**src/rtl/correlator_cmd_pkg.sv**
```systemverilog
// Shared definitions for the correlator command link: command codes, the
// transmitter state encoding and the byte-packing helper.
package correlator_cmd_pkg;

    typedef enum logic [3:0] {
        CMD_RESET           = 4'd0,
        CMD_SET_SAMPLE_TIME = 4'd1,
        CMD_SET_ACTIVE_LINE = 4'd2,
        CMD_ENABLE_MODULES  = 4'd12,
        CMD_COMMIT          = 4'd13
    } cmd_e;

    typedef enum logic [2:0] {
        ST_IDLE,
        ST_SEND_RESET,
        ST_SEND_NIBBLE,
        ST_SEND_ENABLE,
        ST_SEND_COMMIT,
        ST_GAP
    } state_e;

    // Every byte on the link carries a 4-bit payload nibble above a 4-bit code.
    function automatic logic [7:0] make_byte(input logic [3:0] nibble, input logic [3:0] code);
        return {nibble, code};
    endfunction

endpackage

```
**src/rtl/correlator_cmd_tx_if.sv**
```systemverilog
// Host request handshake plus the byte stream towards the UART transmitter.
interface correlator_cmd_tx_if;

    logic        req_valid;
    logic        req_ready;
    logic [3:0]  req_cmd;
    logic [63:0] req_value;
    logic        req_commit;
    logic [7:0]  byte_data;
    logic        byte_valid;
    logic        byte_ready;
    logic        busy;
    logic        cmd_error;

    // Host / UART side.
    modport master (
        output req_valid, req_cmd, req_value, req_commit, byte_ready,
        input  req_ready, byte_data, byte_valid, busy, cmd_error
    );

    // Command transmitter side.
    modport slave (
        input  req_valid, req_cmd, req_value, req_commit, byte_ready,
        output req_ready, byte_data, byte_valid, busy, cmd_error
    );

endinterface

```
**src/rtl/correlator_cmd_tx.sv**
```systemverilog
// Turns one host command request into the byte sequence understood by the
// correlator command receiver: a RESET byte, the payload bytes, and an
// optional trailing COMMIT byte, with optional idle gaps between bytes.
module correlator_cmd_tx
    import correlator_cmd_pkg::*;
#(
    parameter int SAMPLE_TIME_NIBBLES = 16,
    parameter int ACTIVE_LINE_NIBBLES = 8,
    parameter int GAP_CYCLES          = 0
) (
    input  logic              clk,
    input  logic              reset,
    correlator_cmd_tx_if.slave bus
);

    localparam int                 GAP_W       = (GAP_CYCLES > 1) ? $clog2(GAP_CYCLES) : 1;
    localparam logic [4:0]         SAMPLE_LAST = 5'(SAMPLE_TIME_NIBBLES - 1);
    localparam logic [4:0]         ACTIVE_LAST = 5'(ACTIVE_LINE_NIBBLES - 1);
    localparam logic [GAP_W-1:0]   GAP_LAST    = GAP_W'(GAP_CYCLES - 1);

    state_e            state, state_d;
    state_e            ret_state, ret_d;
    state_e            follow;
    logic [3:0]        cmd_q;
    logic [63:0]       value_q;
    logic              commit_q;
    logic [4:0]        nib_cnt;
    logic [4:0]        nib_last;
    logic [GAP_W-1:0]  gap_cnt;
    logic              cmd_error_q, error_d;
    logic [7:0]        byte_data_d;
    logic              req_fire, byte_fire;

    assign bus.req_ready  = (state == ST_IDLE);
    assign bus.busy       = (state != ST_IDLE);
    assign bus.byte_valid = state inside {ST_SEND_RESET, ST_SEND_NIBBLE, ST_SEND_ENABLE, ST_SEND_COMMIT};
    assign bus.byte_data  = byte_data_d;
    assign bus.cmd_error  = cmd_error_q;

    assign req_fire  = bus.req_valid & bus.req_ready;
    assign byte_fire = bus.byte_valid & bus.byte_ready;
    assign nib_last  = (cmd_q == CMD_SET_SAMPLE_TIME) ? SAMPLE_LAST : ACTIVE_LAST;

    // Byte presented in each send state; registers only move on a transfer, so it stays stable while stalled.
    always_comb begin
        // NOTE: every combinational output gets a default first so no path can infer a latch.
        byte_data_d = 8'h00;
        case (state)
            ST_SEND_RESET:  byte_data_d = make_byte(cmd_q, CMD_RESET);
            ST_SEND_NIBBLE: byte_data_d = make_byte(value_q[3:0], cmd_q);
            ST_SEND_ENABLE: byte_data_d = make_byte({2'b00, value_q[1:0]}, CMD_ENABLE_MODULES);
            ST_SEND_COMMIT: byte_data_d = make_byte(4'h0, CMD_COMMIT);
            default:        byte_data_d = 8'h00;
        endcase
    end

    // Which byte comes after the current one (IDLE when the sequence is complete).
    always_comb begin
        follow = ST_IDLE;
        case (state)
            ST_SEND_RESET:  follow = (cmd_q == CMD_ENABLE_MODULES) ? ST_SEND_ENABLE : ST_SEND_NIBBLE;
            ST_SEND_NIBBLE: follow = (nib_cnt != nib_last) ? ST_SEND_NIBBLE
                                   : (commit_q ? ST_SEND_COMMIT : ST_IDLE);
            ST_SEND_ENABLE: follow = commit_q ? ST_SEND_COMMIT : ST_IDLE;
            default:        follow = ST_IDLE;
        endcase
    end

    // Next-state logic: start a sequence, step on byte transfers, wait out gaps.
    always_comb begin
        state_d = state;
        ret_d   = ret_state;
        error_d = 1'b0;
        case (state)
            ST_IDLE: begin
                if (req_fire) begin
                    case (bus.req_cmd)
                        CMD_SET_SAMPLE_TIME,
                        CMD_SET_ACTIVE_LINE,
                        CMD_ENABLE_MODULES: state_d = ST_SEND_RESET;
                        CMD_COMMIT:         state_d = ST_SEND_COMMIT;
                        default:            error_d = 1'b1;
                    endcase
                end
            end
            ST_GAP: begin
                if (gap_cnt == GAP_LAST) state_d = ret_state;
            end
            default: begin
                if (byte_fire) begin
                    if (follow != ST_IDLE && GAP_CYCLES != 0) begin
                        state_d = ST_GAP;
                        ret_d   = follow;
                    end else begin
                        state_d = follow;
                    end
                end
            end
        endcase
    end

    // State, captured request and counters; reset abandons any sequence in flight.
    always_ff @(posedge clk) begin
        // NOTE: sequential state uses non-blocking assignments so every flop samples pre-edge values.
        if (reset) begin
            state       <= ST_IDLE;
            ret_state   <= ST_IDLE;
            cmd_q       <= 4'h0;
            value_q     <= 64'h0;
            commit_q    <= 1'b0;
            nib_cnt     <= 5'd0;
            gap_cnt     <= '0;
            cmd_error_q <= 1'b0;
        end else begin
            state       <= state_d;
            ret_state   <= ret_d;
            cmd_error_q <= error_d;
            if (req_fire) begin
                cmd_q    <= bus.req_cmd;
                value_q  <= bus.req_value;
                commit_q <= bus.req_commit;
                nib_cnt  <= 5'd0;
            end else if (byte_fire && state == ST_SEND_NIBBLE) begin
                value_q <= value_q >> 4;
                nib_cnt <= nib_cnt + 5'd1;
            end
            if (state == ST_GAP) gap_cnt <= gap_cnt + 1'b1;
            else                 gap_cnt <= '0;
        end
    end

endmodule

```
**src/flat_wrapper.sv**
```systemverilog
// flat-port wrapper written by rule: the top's interface ports become plain ports
module correlator_cmd_tx_flat import correlator_cmd_pkg::*;
#(
    parameter int SAMPLE_TIME_NIBBLES = 16,
    parameter int ACTIVE_LINE_NIBBLES = 8,
    parameter int GAP_CYCLES          = 0
)
  (clk, reset, bus_req_valid, bus_req_cmd, bus_req_value, bus_req_commit, bus_byte_ready, bus_req_ready, bus_byte_data, bus_byte_valid, bus_busy, bus_cmd_error);
  correlator_cmd_tx_if bus_i ();
  input  logic clk;
  input  logic reset;
  input wire logic [$bits(bus_i.req_valid)-1:0] bus_req_valid;
  input wire logic [$bits(bus_i.req_cmd)-1:0] bus_req_cmd;
  input wire logic [$bits(bus_i.req_value)-1:0] bus_req_value;
  input wire logic [$bits(bus_i.req_commit)-1:0] bus_req_commit;
  input wire logic [$bits(bus_i.byte_ready)-1:0] bus_byte_ready;
  output wire logic [$bits(bus_i.req_ready)-1:0] bus_req_ready;
  output wire logic [$bits(bus_i.byte_data)-1:0] bus_byte_data;
  output wire logic [$bits(bus_i.byte_valid)-1:0] bus_byte_valid;
  output wire logic [$bits(bus_i.busy)-1:0] bus_busy;
  output wire logic [$bits(bus_i.cmd_error)-1:0] bus_cmd_error;
  assign bus_i.req_valid = bus_req_valid;
  assign bus_i.req_cmd = bus_req_cmd;
  assign bus_i.req_value = bus_req_value;
  assign bus_i.req_commit = bus_req_commit;
  assign bus_i.byte_ready = bus_byte_ready;
  assign bus_req_ready = bus_i.req_ready;
  assign bus_byte_data = bus_i.byte_data;
  assign bus_byte_valid = bus_i.byte_valid;
  assign bus_busy = bus_i.busy;
  assign bus_cmd_error = bus_i.cmd_error;
  correlator_cmd_tx #(.SAMPLE_TIME_NIBBLES(SAMPLE_TIME_NIBBLES), .ACTIVE_LINE_NIBBLES(ACTIVE_LINE_NIBBLES), .GAP_CYCLES(GAP_CYCLES)) u_core (.clk(clk), .reset(reset), .bus(bus_i));
endmodule
```
**config.mk**
```make
export PLATFORM = ihp-sg13g2
export DESIGN_NAME = correlator_cmd_tx_flat
export DESIGN_NICKNAME = d
export VERILOG_FILES = /design/src/rtl/correlator_cmd_pkg.sv /design/src/rtl/correlator_cmd_tx_if.sv /design/src/rtl/correlator_cmd_tx.sv /design/src/flat_wrapper.sv
export SDC_FILE = /design/constraint.sdc
export NUM_CORES = 1
export LEC_CHECK = 0
export BUFFER_PORTS_ARGS = -buffer_cell sg13g2_buf_4
export CORE_UTILIZATION = 62
export DETAILED_ROUTE_END_ITERATION = 6
export GPL_ROUTABILITY_DRIVEN = 0
export PLACE_DENSITY = 0.95
export SLEW_MARGIN = 40
export SYNTH_ARGS = -nofsm -noshare
export SYNTH_HDL_FRONTEND = slang
export SYNTH_SLANG_ARGS = --single-unit
```
**constraint.sdc**
```tcl
create_clock -name clk -period 2.3 [get_ports clk]
set_input_delay 0 -clock clk [delete_from_list [all_inputs] [get_ports clk]]
set_output_delay 0 -clock clk [all_outputs]
set_load 0.02 [all_outputs]
```
# ---- Yosys cells after proc, flatten, opt, wreduce, memory -nomap -nowiden
# Index checks and enable logic that the tools add are counted.
# Widths: inputs -> output; s select.
dict set report totals {
  reg_bits 79
  in_bits 73
  output_inout_bits 12
  wordCells 55
}
dict set report op_classes {
  add_sub_neg 2
  eq_ne 15
  n_mux 14
  n_bitwise 5
  n_reduce_logical 12
}
# operator count
set ops {}
lappend ops {{$mux 64} 2}
lappend ops {{$pmux 8 s4} 1}
lappend ops {{$mux 3} 5}
lappend ops {{$eq 4x4->1 const B} 3}
lappend ops {{$pmux 3 s2} 2}
lappend ops {{$pmux 3 s3} 1}
lappend ops {{$eq 4x1->1 const B} 2}
lappend ops {{$eq 3x2->1 const B} 2}
lappend ops {{$eq 3x3->1 const B} 2}
lappend ops {{$reduce_bool 3->1} 2}
lappend ops {{$reduce_or 3->1} 2}
lappend ops {{$add 5x1->5 const B} 1}
lappend ops {{$ne 5x5->1} 1}
lappend ops {{$eq 4x2->1 const B} 1}
lappend ops {{$mux 4} 1}
lappend ops {{$reduce_and 4->1} 1}
lappend ops {{$reduce_bool 4->1} 1}
lappend ops {{$reduce_or 2->1} 2}
lappend ops {{$reduce_or 4->1} 1}
lappend ops {{$eq 3x1->1 const B} 1}
lappend ops {{$logic_not 3->1} 1}
lappend ops {{$ne 3x3->1 const B} 1}
lappend ops {{$not 1->1} 3}
lappend ops {{$and 1x1->1} 2}
lappend ops {{other kinds (6)} 7}

# ---- Logic depth before layout (Yosys ltp)
# Gate-level depths: netlist of the first run.
dict set report logic_depth {
  depth_word 7
  ltp_mapped 10
  mapped_depth_nobuf 6
}

# ---- Worst setup path before layout of the first run
# OpenSTA, ideal clock, no wires.
dict set report synth_path {
  kind {reg2reg}
  start {register u_core.state[0]}
  end {register u_core.cmd_q[1]}
  setup_ps 128
  arrival_time_ps 939
  required_ps 2172
  setup_slack_ps 1233
  path_stages_with_launch 10
  n_path_buf 3
  period_less_slack_ps 1067
  path_cell_list {dfrbpq_1 nor2_2 nand2_2 inv_4 and2_1 buf_8 buf_16 buf_16 nand2_2 a21oi_2}
}
dict set report synth_via {
  elab_chain_cells 2
}
# element line_no
set synth_lines {}
lappend synth_lines {{from (decl)} correlator_cmd_tx.sv:21} ;# state_e state, state_d;
lappend synth_lines {{from (signal assigned)} correlator_cmd_tx.sv:115} ;# state <= state_d;
lappend synth_lines {{$logic_not 3->1} correlator_cmd_tx.sv:34} ;# assign bus.req_ready = (state == ST_IDLE);
lappend synth_lines {{named net bus_req_ready} flat_wrapper.sv:17} ;# output wire logic [$bits(bus_i.req_ready)-1:0] bus_req_ready;
lappend synth_lines {{$and 1x1->1} correlator_cmd_tx.sv:40} ;# assign req_fire = bus.req_valid & bus.req_ready;
lappend synth_lines {{to (signal assigned)} correlator_cmd_tx.sv:119} ;# cmd_q <= bus.req_cmd;
lappend synth_lines {{to (decl)} correlator_cmd_tx.sv:24} ;# logic [3:0] cmd_q;
# The timed path passes the listed nets, and every way through them passes these cells.
# A chain may end at the register's enable or synchronous reset.

# ---- Final worst setup path of the first run
dict set report layout_path {
  start {register u_core.state[2]}
  end {register u_core.value_q[18]}
}
dict set report layout_via {
  elab_chain_cells 5
  word_cells_on_any_way 11
  cone_classes {eq/ne: 4; mux: 1; bitwise: 2; reduce/logical: 4}
}
# element line_no
set layout_lines {}
lappend layout_lines {{$eq 3x1->1, or another cell as far along} correlator_cmd_tx.sv:36} ;# assign bus.byte_valid = state inside {ST_SEND_RESET, ST_SEND_NIBBLE, ST_SEND_ENABLE, ST_SEND_COMMIT};
lappend layout_lines {{$reduce_bool 4->1} correlator_cmd_tx.sv:36}
lappend layout_lines {{$and 1x1->1} correlator_cmd_tx.sv:41} ;# assign byte_fire = bus.byte_valid & bus.byte_ready;
lappend layout_lines {{$logic_and 1x1->1} correlator_cmd_tx.sv:123} ;# end else if (byte_fire && state == ST_SEND_NIBBLE) begin
lappend layout_lines {{$reduce_bool 2->1 (no line)} --}
lappend layout_lines {{to (signal assigned)} correlator_cmd_tx.sv:120} ;# value_q <= bus.req_value;
lappend layout_lines {{to (signal assigned)} correlator_cmd_tx.sv:124} ;# value_q <= value_q >> 4;
lappend layout_lines {{to (decl)} correlator_cmd_tx.sv:25} ;# logic [63:0] value_q;
# Parallel ways exist; a longest one is shown, timed or not.

==> results of run 1 <==
==> worst min-delay path, stage by stage <==
cell,delay (ps)
dlygate4sd3_1,360
buf_4,80
nand2_2,30
a21oi_2,40
==> metal layers <==
metal,vias up,global-route usage (%)
Metal5,-,0
Metal4,2,0.543
Metal3,166,13.0
Metal2,1921,32.4
Metal1,2139,-
==> through the flow <==
step | std cells | utilization [%]
6_report | 748 | 85.1
5_1_grt | 748 | 85.1
2_1_floorplan | 560 | -
3_3_place_gp | 657 | 73.6
3_5_place_dp | 657 | 73.6
4_1_cts | 748 | 85.1
==> report_power, final <==
part | internal, µW | switching [µW]
logic | 445 | 461
registers | 2110 | 82.1
clock network | 525 | 352
==> placed cells by master (no fill, tap or decap) <==
cell type and count:
nand2_2 10, mux2_1 61, dfrbpq_1 79, nor2b_2 2, inv_2 1, nor4_2 1
xor2_1 2, or4_1 1, buf_8 16, nand4_1 3, nand2b_2 1, buf_2 1
nor2_1 96, nor2b_1 2, xnor2_1 4, buf_4 85, nand2b_1 1, nor3_1 31
o21ai_1 7, nor4_1 1, dlygate4sd3_1 73, nand2_1 14, inv_4 1, and2_1 4
inv_1 6, nor2_2 38, a22oi_1 3, buf_1 51, or2_1 3, a21oi_1 8
nand3b_1 1, and3_1 2, tiehi 79, a21oi_2 9, nor3_2 39, a221oi_1 1
a21o_1 1, nand3_1 10
==> state kept, by name (all words and copies together) (netlist names) <==
register,flops
u_core.cmd_q,4
u_core.value_q,64
u_core.bus.cmd_error,1
u_core.gap_cnt,1
u_core.nib_cnt,5
u_core.state,3
u_core.commit_q,1
==> worst max path at each step <==
stage / startpoint / to / slack (ps) / depth (start not counted)
floorplan: u_core.state[0]$_SDFFE_PP0P_ / u_core.cmd_q[1]$_SDFFE_PP0P_ / 1230 / 9
global placement: u_core.state[2]$_SDFFE_PP0P_ / u_core.value_q[60]$_SDFFE_PP0P_ / 730 / 9
detailed placement: u_core.state[2]$_SDFFE_PP0P_ / u_core.value_q[60]$_SDFFE_PP0P_ / 660 / 9
CTS: u_core.state[2]$_SDFFE_PP0P_ / u_core.value_q[18]$_SDFFE_PP0P_ / 320 / 9
global route: u_core.state[2]$_SDFFE_PP0P_ / u_core.value_q[18]$_SDFFE_PP0P_ / 190 / 9
finish: u_core.state[2]$_SDFFE_PP0P_ / u_core.value_q[18]$_SDFFE_PP0P_ / 310 / 9
==> final cells by class <==
class	count	area (µm²)
Clock buffer	17	392
Clock inverter	1	5.44
Fill cell	436	2060
Inverter	7	45.4
Multi-Input combinational cell	356	4100
Sequential cell	79	3870
Tie cell	79	573
Timing Repair Buffer	209	2790
==> kinds of logic (layout without fill, tap and decap cells) <==
| family | after synthesis | count (layout) |
|---|---|---|
| compound gates | 29 | 29 |
| xor+xnor | 6 | 6 |
| buf+inv | 46 | 234 |
| flops | 79 | 79 |
| mux | 61 | 61 |
| other cells | 1 | 79 |
| simple gates | 260 | 260 |
==> key figures, run 1 <==
Synth
  – Cell variety after synth: 38
  – YS warnings: 1
  – Count leader, synth: nor2_1
  – Xor and xnor area share after synthesis: 0.995%
  – Synth Area per Inst: 18.2 µm²
  – Post-synth top cells: 96 x nor2_1, 79 x dfrbpq_1, 61 x mux2_1
  – Post-synthesis compound-gate area fraction: 3.73%
  – Seq cells post-synth: 79
  – Top cell type's share of synthesized area: 44.2%
  – Synth Flop Type: dfrbpq_1
  – Cell taking the most area after synthesis: dfrbpq_1
  – Cell Area, Synth: 8750 µm²
  – Sequential area share after synthesis: 44.2%
  – Mux cell area share after synthesis: 12.7%
  – Simple-gate share of the synthesized area: 29.5%
  – Cell count after synthesis: 482
  – Synth area leaders: dfrbpq_1 44%, mux2_1 13%, nor2_1 8.0%
  – Main combinational cell family by area after synthesis: simple AND/OR/NAND/NOR gates

Die
  – Well Taps: 0
  – DIE HEIGHT: 154 µm
  – Initial core utilization: 63.2%
  – DIE AREA: 23700 µm²
  – # IOs: 85
  – Row count: 31
  – Area of the core: 13800 µm²
  – DIE WIDTH: 154 µm

STA
  – Slew @ Worst Pin: 262 ps
  – Fin crit share: 86.7%
  – FMAX: 502 MHz
  – Final Max Tran Viols: 0
  – Final min period: 1990 ps
  – Fin. Hold Viols: 0
  – Rel. slew slack: 89.5%
  – Fin Clk Skew: 4.22 ps
  – Worst setup slack after layout: 307 ps
  – Hold Slack: 207 ps
  – Sum Neg Setup Slack: 0 ps
  – Max-fanout violation count: 1
  – RSZ-0062 raised after global routing: false
  – Final setup vio count: 0

Worst setup path
  – Critical path's top delay family: buffers and inverters
  – Reg-to-reg endpoint: u_core.value_q[18]$_SDFFE_PP0P_
  – Worst path max stage delay: 370 ps
  – Required time worst endpoint: 2520 ps
  – FF-to-FF Start: u_core.state[2]$_SDFFE_PP0P_
  – Most numerous cell on the critical path: buf_1
  – R2R setup slack: 310 ps
  – Worst Reg-to-Reg Cells: 9
  – Startpoint type of the worst setup path: register
  – Top fanout value on the critical path: 8
  – Worst setup EP type: register
  – CP arrival: 2210 ps
  – Buf/Inv on CP: 4
  – Crit Path Class: reg2reg
  – Critical-path cell with the highest stage delay: dlygate4sd3_1
  – Worst-path cell chain: buf_1 > nand2b_2 > nor2_2 > buf_1 > buf_1 > mux2_1 > nor2_1 > nor3_1 > dlygate4sd3_1

Cells and area
  – Design Area, Final: 11800 µm²
  – Synth-to-layout area growth: 34.6%
  – Diodes inserted: 0
  – Share of cells above drive strength 1: 27.3%
  – # nets final: 822

Placement
  – Post-DP Area: 10200 µm²
  – Setup WS pre-CTS: 661 ps
  – Post-DP HPWL: 12900 µm
  – # port buffers: 84

Run status
  – Status: finished with violations
  – Failing checks: max-fanout violations

Clock network
  – CTS Root Cell: buf_4
  – Clk sinks: 79
  – Latest clock arrival within the worst-skew pair: 340 ps
  – Clk slew on worst S/H paths: 30 ps
  – Number of buffers created by CTS: 17
  – CTS tree: built
  – # hold bufs at CTS: 73
  – H-tree levels: 4
  – Clk buf depth: 2
  – Cts repair resizes: 0
  – Setup Fix Bufs, Post-CTS: 0

Detailed routing
  – Metal3 Routed Length: 6460 µm
  – Post-Route WL: 18200 µm
  – WL/cell: 24.4 µm
  – DRT iter0 DRCs: 354
  – Vias/cell: 5.65
  – First-pass DRT Iterations: 4
  – Routed Antenna Nets: 0
  – Vias: 4228
  – DR top layer: Metal5
  – # DRC: 0
  – Metal2 wire length: 10800 µm
  – Metal4 wire len: 929 µm

Global route
  – First-pass GRT wire length: 29000 µm
  – Largest net degree at the start of global routing: 17
  – Vias in the first global route: 4270
  – GRT Total Usage: 10.9%
  – GRT Residual Overflow: 0
  – Initial antenna violation count: 0

Pwr
  – Pwr Total: 3970 µW
  – Max IR drop VDD: 4110 µV
  – Pwr Density: 338 nW/µm²
  – Static leakage: 0.244 µW

Run
  – Max Cap Violations: 0

Min path
  – Hold depth: 4
  – HP Start: bus_req_value[63]
  – Hold Path Sink: u_core.value_q[63]$_SDFFE_PP0P_
  – Min-delay worst type: in2reg
Power figures use the tool's default switching activity.
==> run 2, diff against run 1 <==
--- a/config.mk
+++ b/config.mk
@@ -10,6 +10,7 @@
 export DETAILED_ROUTE_END_ITERATION = 6
 export GPL_ROUTABILITY_DRIVEN = 0
 export PLACE_DENSITY = 0.95
+export RECOVER_POWER = 100
 export SLEW_MARGIN = 40
 export SYNTH_ARGS = -nofsm -noshare
 export SYNTH_HDL_FRONTEND = slang
==> key figures, run 2 (synthesis results as in run 1) <==
Worst setup path
  – R2R setup slack: 220 ps
  – CP arrival: 2290 ps
  – Required time worst endpoint: 2510 ps
  – Startpoint type of the worst setup path: register
  – Top fanout value on the critical path: 8
  – FF-to-FF Start: u_core.state[2]$_SDFFE_PP0P_
  – Crit Path Class: reg2reg
  – Setup crit start: u_core.state[2]$_SDFFE_PP0P_
  – Worst setup EP type: register
  – Reg-to-reg endpoint: u_core.value_q[18]$_SDFFE_PP0P_
  – Worst Reg-to-Reg Cells: 9

Run status
  – Failing checks: max-fanout violations
  – Status: finished with violations

Cells and area
  – # nets final: 822
  – Largest registers: u_core.value_q x64, u_core.nib_cnt x5, u_core.cmd_q x4
  – Largest Register: u_core.value_q
  – Most common cell after layout, fill and taps aside: nor2_1
  – Most frequent cells in the layout: 101 x nor2_1, 79 x dfrbpq_1, 79 x tiehi, 77 x buf_4, 73 x dlygate4sd3_1
  – Max reg flops: 64
  – Design Area, Final: 11500 µm²
  – Synth-to-layout area growth: 31.2%
  – Share of cells above drive strength 1: 21.0%
  – Diodes inserted: 0

Placement
  – # port buffers: 84
  – Setup WS pre-CTS: 661 ps
  – Post-DP HPWL: 12900 µm
  – Post-DP Area: 10200 µm²

STA
  – FMAX: 481 MHz
  – Hold Slack: 208 ps
  – Max-fanout violation count: 1
  – Final Max Tran Viols: 0
  – Fin crit share: 90.3%
  – Worst setup slack after layout: 223 ps
  – Slew @ Worst Pin: 253 ps
  – Rel. slew slack: 89.9%
  – Fin Clk Skew: 3.72 ps
  – Fin. Hold Viols: 0
  – Final setup vio count: 0
  – Sum Neg Setup Slack: 0 ps
  – Final min period: 2080 ps
  – RSZ-0062 raised after global routing: false

Detailed routing
  – Routed Antenna Nets: 0
  – Vias: 4181
  – First-pass DRT Iterations: 5
  – DRT iter0 DRCs: 389
  – Vias/cell: 5.59
  – WL/cell: 24.5 µm
  – # DRC: 0
  – Post-Route WL: 18300 µm

Clock network
  – Clk buf depth: 2
  – Setup Fix Bufs, Post-CTS: 0
  – CTS Root Cell: buf_4
  – H-tree levels: 4
  – Number of buffers created by CTS: 17
  – Clk sinks: 79
  – Clk slew on worst S/H paths: 30 ps
  – CTS tree: built
  – Latest clock arrival within the worst-skew pair: 330 ps

Run
  – Max Cap Violations: 0

Global route
  – GR Util Metal2: 32.4%
  – Metal4 Use GR: 0.543%
  – Initial antenna violation count: 0
  – Largest net degree at the start of global routing: 17
  – First-pass GRT wire length: 29000 µm
  – GRT Residual Overflow: 0
  – GRT Total Usage: 10.9%
  – Metal3 Usage GRT: 13.0%
  – Vias in the first global route: 4270
  – GR peak layer: Metal2

Die
  – DIE HEIGHT: 154 µm
  – DIE AREA: 23700 µm²
  – DIE WIDTH: 154 µm
  – Area of the core: 13800 µm²
  – Row count: 31
  – # IOs: 85
  – Initial core utilization: 63.2%
  – Well Taps: 0

Pwr
  – Pwr Total: 3920 µW
  – Max IR drop VDD: 3990 µV
  – Pwr Density: 342 nW/µm²
  – Static leakage: 0.254 µW

Min path
  – Hold depth: 4
  – Min-delay worst type: in2reg
  – HP Start: bus_req_value[63]
  – Hold Path Sink: u_core.value_q[63]$_SDFFE_PP0P_
==> run 2: how the worst max path moves through the flow <==
| stage | endpoint | slack [ps] | cells past startpoint |
|---|---|---|---|
| 2_1_floorplan | u_core.cmd_q[1]$_SDFFE_PP0P_ | 1230 | 9 |
| 3_3_place_gp | u_core.value_q[60]$_SDFFE_PP0P_ | 730 | 9 |
| 3_5_place_dp | u_core.value_q[60]$_SDFFE_PP0P_ | 660 | 9 |
| 4_1_cts | u_core.value_q[18]$_SDFFE_PP0P_ | 320 | 9 |
| 5_1_grt | u_core.value_q[18]$_SDFFE_PP0P_ | 100 | 9 |
| 6_report | u_core.value_q[18]$_SDFFE_PP0P_ | 220 | 9 |
==> run 2: what timing repair did <==
action	CTS	global route
endpoints found under the hold margin	73	0
gates resized for setup	0	0
hold buffers	73	0
==> run 2: final cells by class <==
class | instances | area [µm²]
Multi-Input combinational cell | 356 | 3870
Sequential cell | 79 | 3870
Inverter | 7 | 38.1
Tie cell | 79 | 573
Timing Repair Buffer | 209 | 2730
Clock inverter | 1 | 5.44
Clock buffer | 17 | 392
Fill cell | 472 | 2360
==> run 2: metal layers <==
metal / part of all wire [%] / routed length (µm) / up-vias
Metal1: - / - / 2139
Metal2: 59 / 10800 / 1888
Metal3: 35 / 6480 / 152
Metal4: 5.4 / 997 / 2
Metal5: 0.14 / 25 / -
==> run 2: power by group <==
group	switching, µW	internal, µW
clock network	351	525
registers	81.9	2110
logic	435	419
==> run 2: metrics by stage <==
step,std cells,util [%]
CTS,748,85.1
detailed placement,657,73.6
floorplan,560,-
global placement,657,73.6
global route,748,83.0
finish,748,83.0
==> run 2: critical path: stages (launching register included) <==
cell and delay (ps):
dfrbpq_1 240, buf_1 180, nand2b_2 150, nor2_1 220
buf_1 240, buf_1 250, mux2_1 210, nor2_1 60
nor3_1 40, dlygate4sd3_1 370
==> run 3, diff against run 2 <==
--- a/config.mk
+++ b/config.mk
@@ -5,8 +5,10 @@
 export SDC_FILE = /design/constraint.sdc
 export NUM_CORES = 1
 export LEC_CHECK = 0
+export ABC_AREA = 1
+export ABC_CLOCK_PERIOD_IN_PS = 2300
 export BUFFER_PORTS_ARGS = -buffer_cell sg13g2_buf_4
-export CORE_UTILIZATION = 62
+export CORE_UTILIZATION = 61
 export DETAILED_ROUTE_END_ITERATION = 6
 export GPL_ROUTABILITY_DRIVEN = 0
 export PLACE_DENSITY = 0.95
==> key figures, run 3 <==
STA
  – Final setup vio count: 0
  – Fin. Hold Viols: 0
  – Final min period: 1970 ps
  – Sum Neg Setup Slack: 0 ps
  – Max-fanout violation count: 1
  – Slew @ Worst Pin: 248 ps
  – Rel. slew slack: 90.1%
  – RSZ-0062 raised after global routing: false
  – Fin Clk Skew: 4.29 ps
  – Final Max Tran Viols: 0
  – Fin crit share: 85.4%
  – FMAX: 509 MHz

Cells and area
  – Diodes inserted: 0
  – Final core utilization: 86.8%
  – Largest registers: u_core.value_q x64, u_core.nib_cnt x5, u_core.cmd_q x4
  – Largest Register: u_core.value_q
  – # nets final: 889
  – Most common cell after layout, fill and taps aside: nand2b_1
  – Synth-to-layout area growth: 39.2%
  – Max reg flops: 64
  – Share of cells above drive strength 1: 12.9%
  – Most frequent cells in the layout: 121 x nand2b_1, 88 x nand2_1, 79 x dfrbpq_1, 79 x tiehi, 78 x dlygate4sd3_1

Die
  – Initial core utilization: 62.4%
  – Well Taps: 0
  – DIE HEIGHT: 150 µm
  – # IOs: 85
  – Area of the core: 13000 µm²
  – Row count: 30
  – DIE AREA: 22600 µm²
  – DIE WIDTH: 150 µm

Placement
  – Post-DP HPWL: 12900 µm
  – # port buffers: 84

Clock network
  – Setup Fix Bufs, Post-CTS: 0
  – Clk sinks: 79
  – Latest clock arrival within the worst-skew pair: 340 ps
  – Clk slew on worst S/H paths: 30 ps
  – CTS Root Cell: buf_4
  – H-tree levels: 4
  – Clk buf depth: 2
  – CTS tree: built
  – Number of buffers created by CTS: 17

Detailed routing
  – Vias: 4646
  – Metal2 wire length: 11100 µm
  – First-pass DRT Iterations: 5
  – Vias/cell: 5.70
  – DR top layer: Metal5
  – DRT iter0 DRCs: 416
  – # DRC: 0
  – Metal4 wire len: 1530 µm
  – WL/cell: 23.8 µm
  – Post-Route WL: 19400 µm
  – Routed Antenna Nets: 0
  – Metal3 Routed Length: 6740 µm

Global route
  – Initial antenna violation count: 0
  – GRT Total Usage: 12.3%
  – First-pass GRT wire length: 31000 µm
  – Largest net degree at the start of global routing: 17
  – GRT Residual Overflow: 0
  – Vias in the first global route: 4553

Run status
  – Failing checks: max-fanout violations
  – Status: finished with violations

Synth
  – Synth area leaders: dfrbpq_1 48%, nand2b_1 14%, nand3_1 7.9%
  – Sequential area share after synthesis: 47.7%
  – Synth Area per Inst: 14.9 µm²
  – Cell Area, Synth: 8110 µm²
  – Cell count after synthesis: 544
  – Cell taking the most area after synthesis: dfrbpq_1
  – Synth Flop Type: dfrbpq_1
  – Main combinational cell family by area after synthesis: simple AND/OR/NAND/NOR gates
  – Xor and xnor area share after synthesis: 0.179%
  – YS warnings: 1
  – Cell variety after synth: 23
  – Seq cells post-synth: 79
  – Top cell type's share of synthesized area: 47.7%
  – Post-synth top cells: 121 x nand2b_1, 85 x nand2_1, 79 x dfrbpq_1
  – Simple-gate share of the synthesized area: 33.9%
  – Mux cell area share after synthesis: 0%
  – Count leader, synth: nand2b_1
  – Post-synthesis compound-gate area fraction: 9.44%

Pwr
  – Static leakage: 0.210 µW
  – Pwr Density: 428 nW/µm²
  – Max IR drop VDD: 5410 µV

Worst setup path
  – Top fanout value on the critical path: 8
  – Startpoint type of the worst setup path: register
  – CP arrival: 2190 ps
  – Crit Path Class: reg2reg
  – Required time worst endpoint: 2520 ps
  – Worst Reg-to-Reg Cells: 12
  – Worst setup EP type: register

Min path
  – Min-delay worst type: in2reg
  – Hold depth: 6

Run
  – Max Cap Violations: 0
run 3: layer usage:
layer / track usage [%] / vias to the layer above
Metal1: - / 2296
Metal2: 35.8 / 2090
Metal3: 14.5 / 258
Metal4: 1.47 / 2
Metal5: 0 / -
run 3: cell type report:
cell class	count	area, µm²
Sequential cell	79	3870
Timing Repair Buffer	211	2780
Clock buffer	17	392
Clock inverter	1	5.44
Fill cell	428	1720
Multi-Input combinational cell	405	3510
Tie cell	79	573
Inverter	23	156
run 3: critical path: stages (launching register included):
cell and delay, ps:
dfrbpq_1 220, inv_4 50, nand2_2 80, nor2_1 220, nand2_1 140, inv_1 80, nor2_2 90, inv_4 40
buf_1 170, buf_1 210, nand3_1 110, a21oi_1 80, dlygate4sd3_1 370
run 3: report_power, final:
part	switching (µW)	internal [µW]
Sequential	129	2340
Combinational	848	635
Clock	352	526
run 3: path summary, 6_finish.rpt:
check,from,end,slack (ps)
max,u_core.state[2]$_SDFFE_PP0P_,u_core.value_q[59]$_SDFFE_PP0P_,330
min,bus_req_valid,u_core.cmd_q[2]$_SDFFE_PP0P_,100
max reg2reg,u_core.state[2]$_SDFFE_PP0P_,u_core.value_q[59]$_SDFFE_PP0P_,330
min reg2reg,u_core.value_q[41]$_SDFFE_PP0P_,u_core.value_q[41]$_SDFFE_PP0P_,310
run 3: timing repair:
action	4_1_cts	5_1_grt
hold endpoints to repair	72	0
resized for setup	0	0
hold buffers	78	0
setup endpoints to repair	0	0
run 3: metrics by stage:
stage	hold slack [ps]	power, µW	setup slack (ps)	cell area, µm²	cells
after global placement	182	3750	738	9710	719
after detailed placement	183	3830	648	9710	719
after global routing	113	5080	168	11300	815
after floorplan	103	3590	1190	8680	622
after CTS	69.4	4810	508	11400	815
final	104	4830	335	11300	815
run 3: kinds of logic (layout without fill, tap and decap cells):
family,count (synthesis),after routing
XOR/XNOR,1,1
buffers and inverters,59,252
other,1,79
AO/OA/AOI/OAI,83,83
AND/OR/NAND/NOR,321,321
flip-flops,79,79
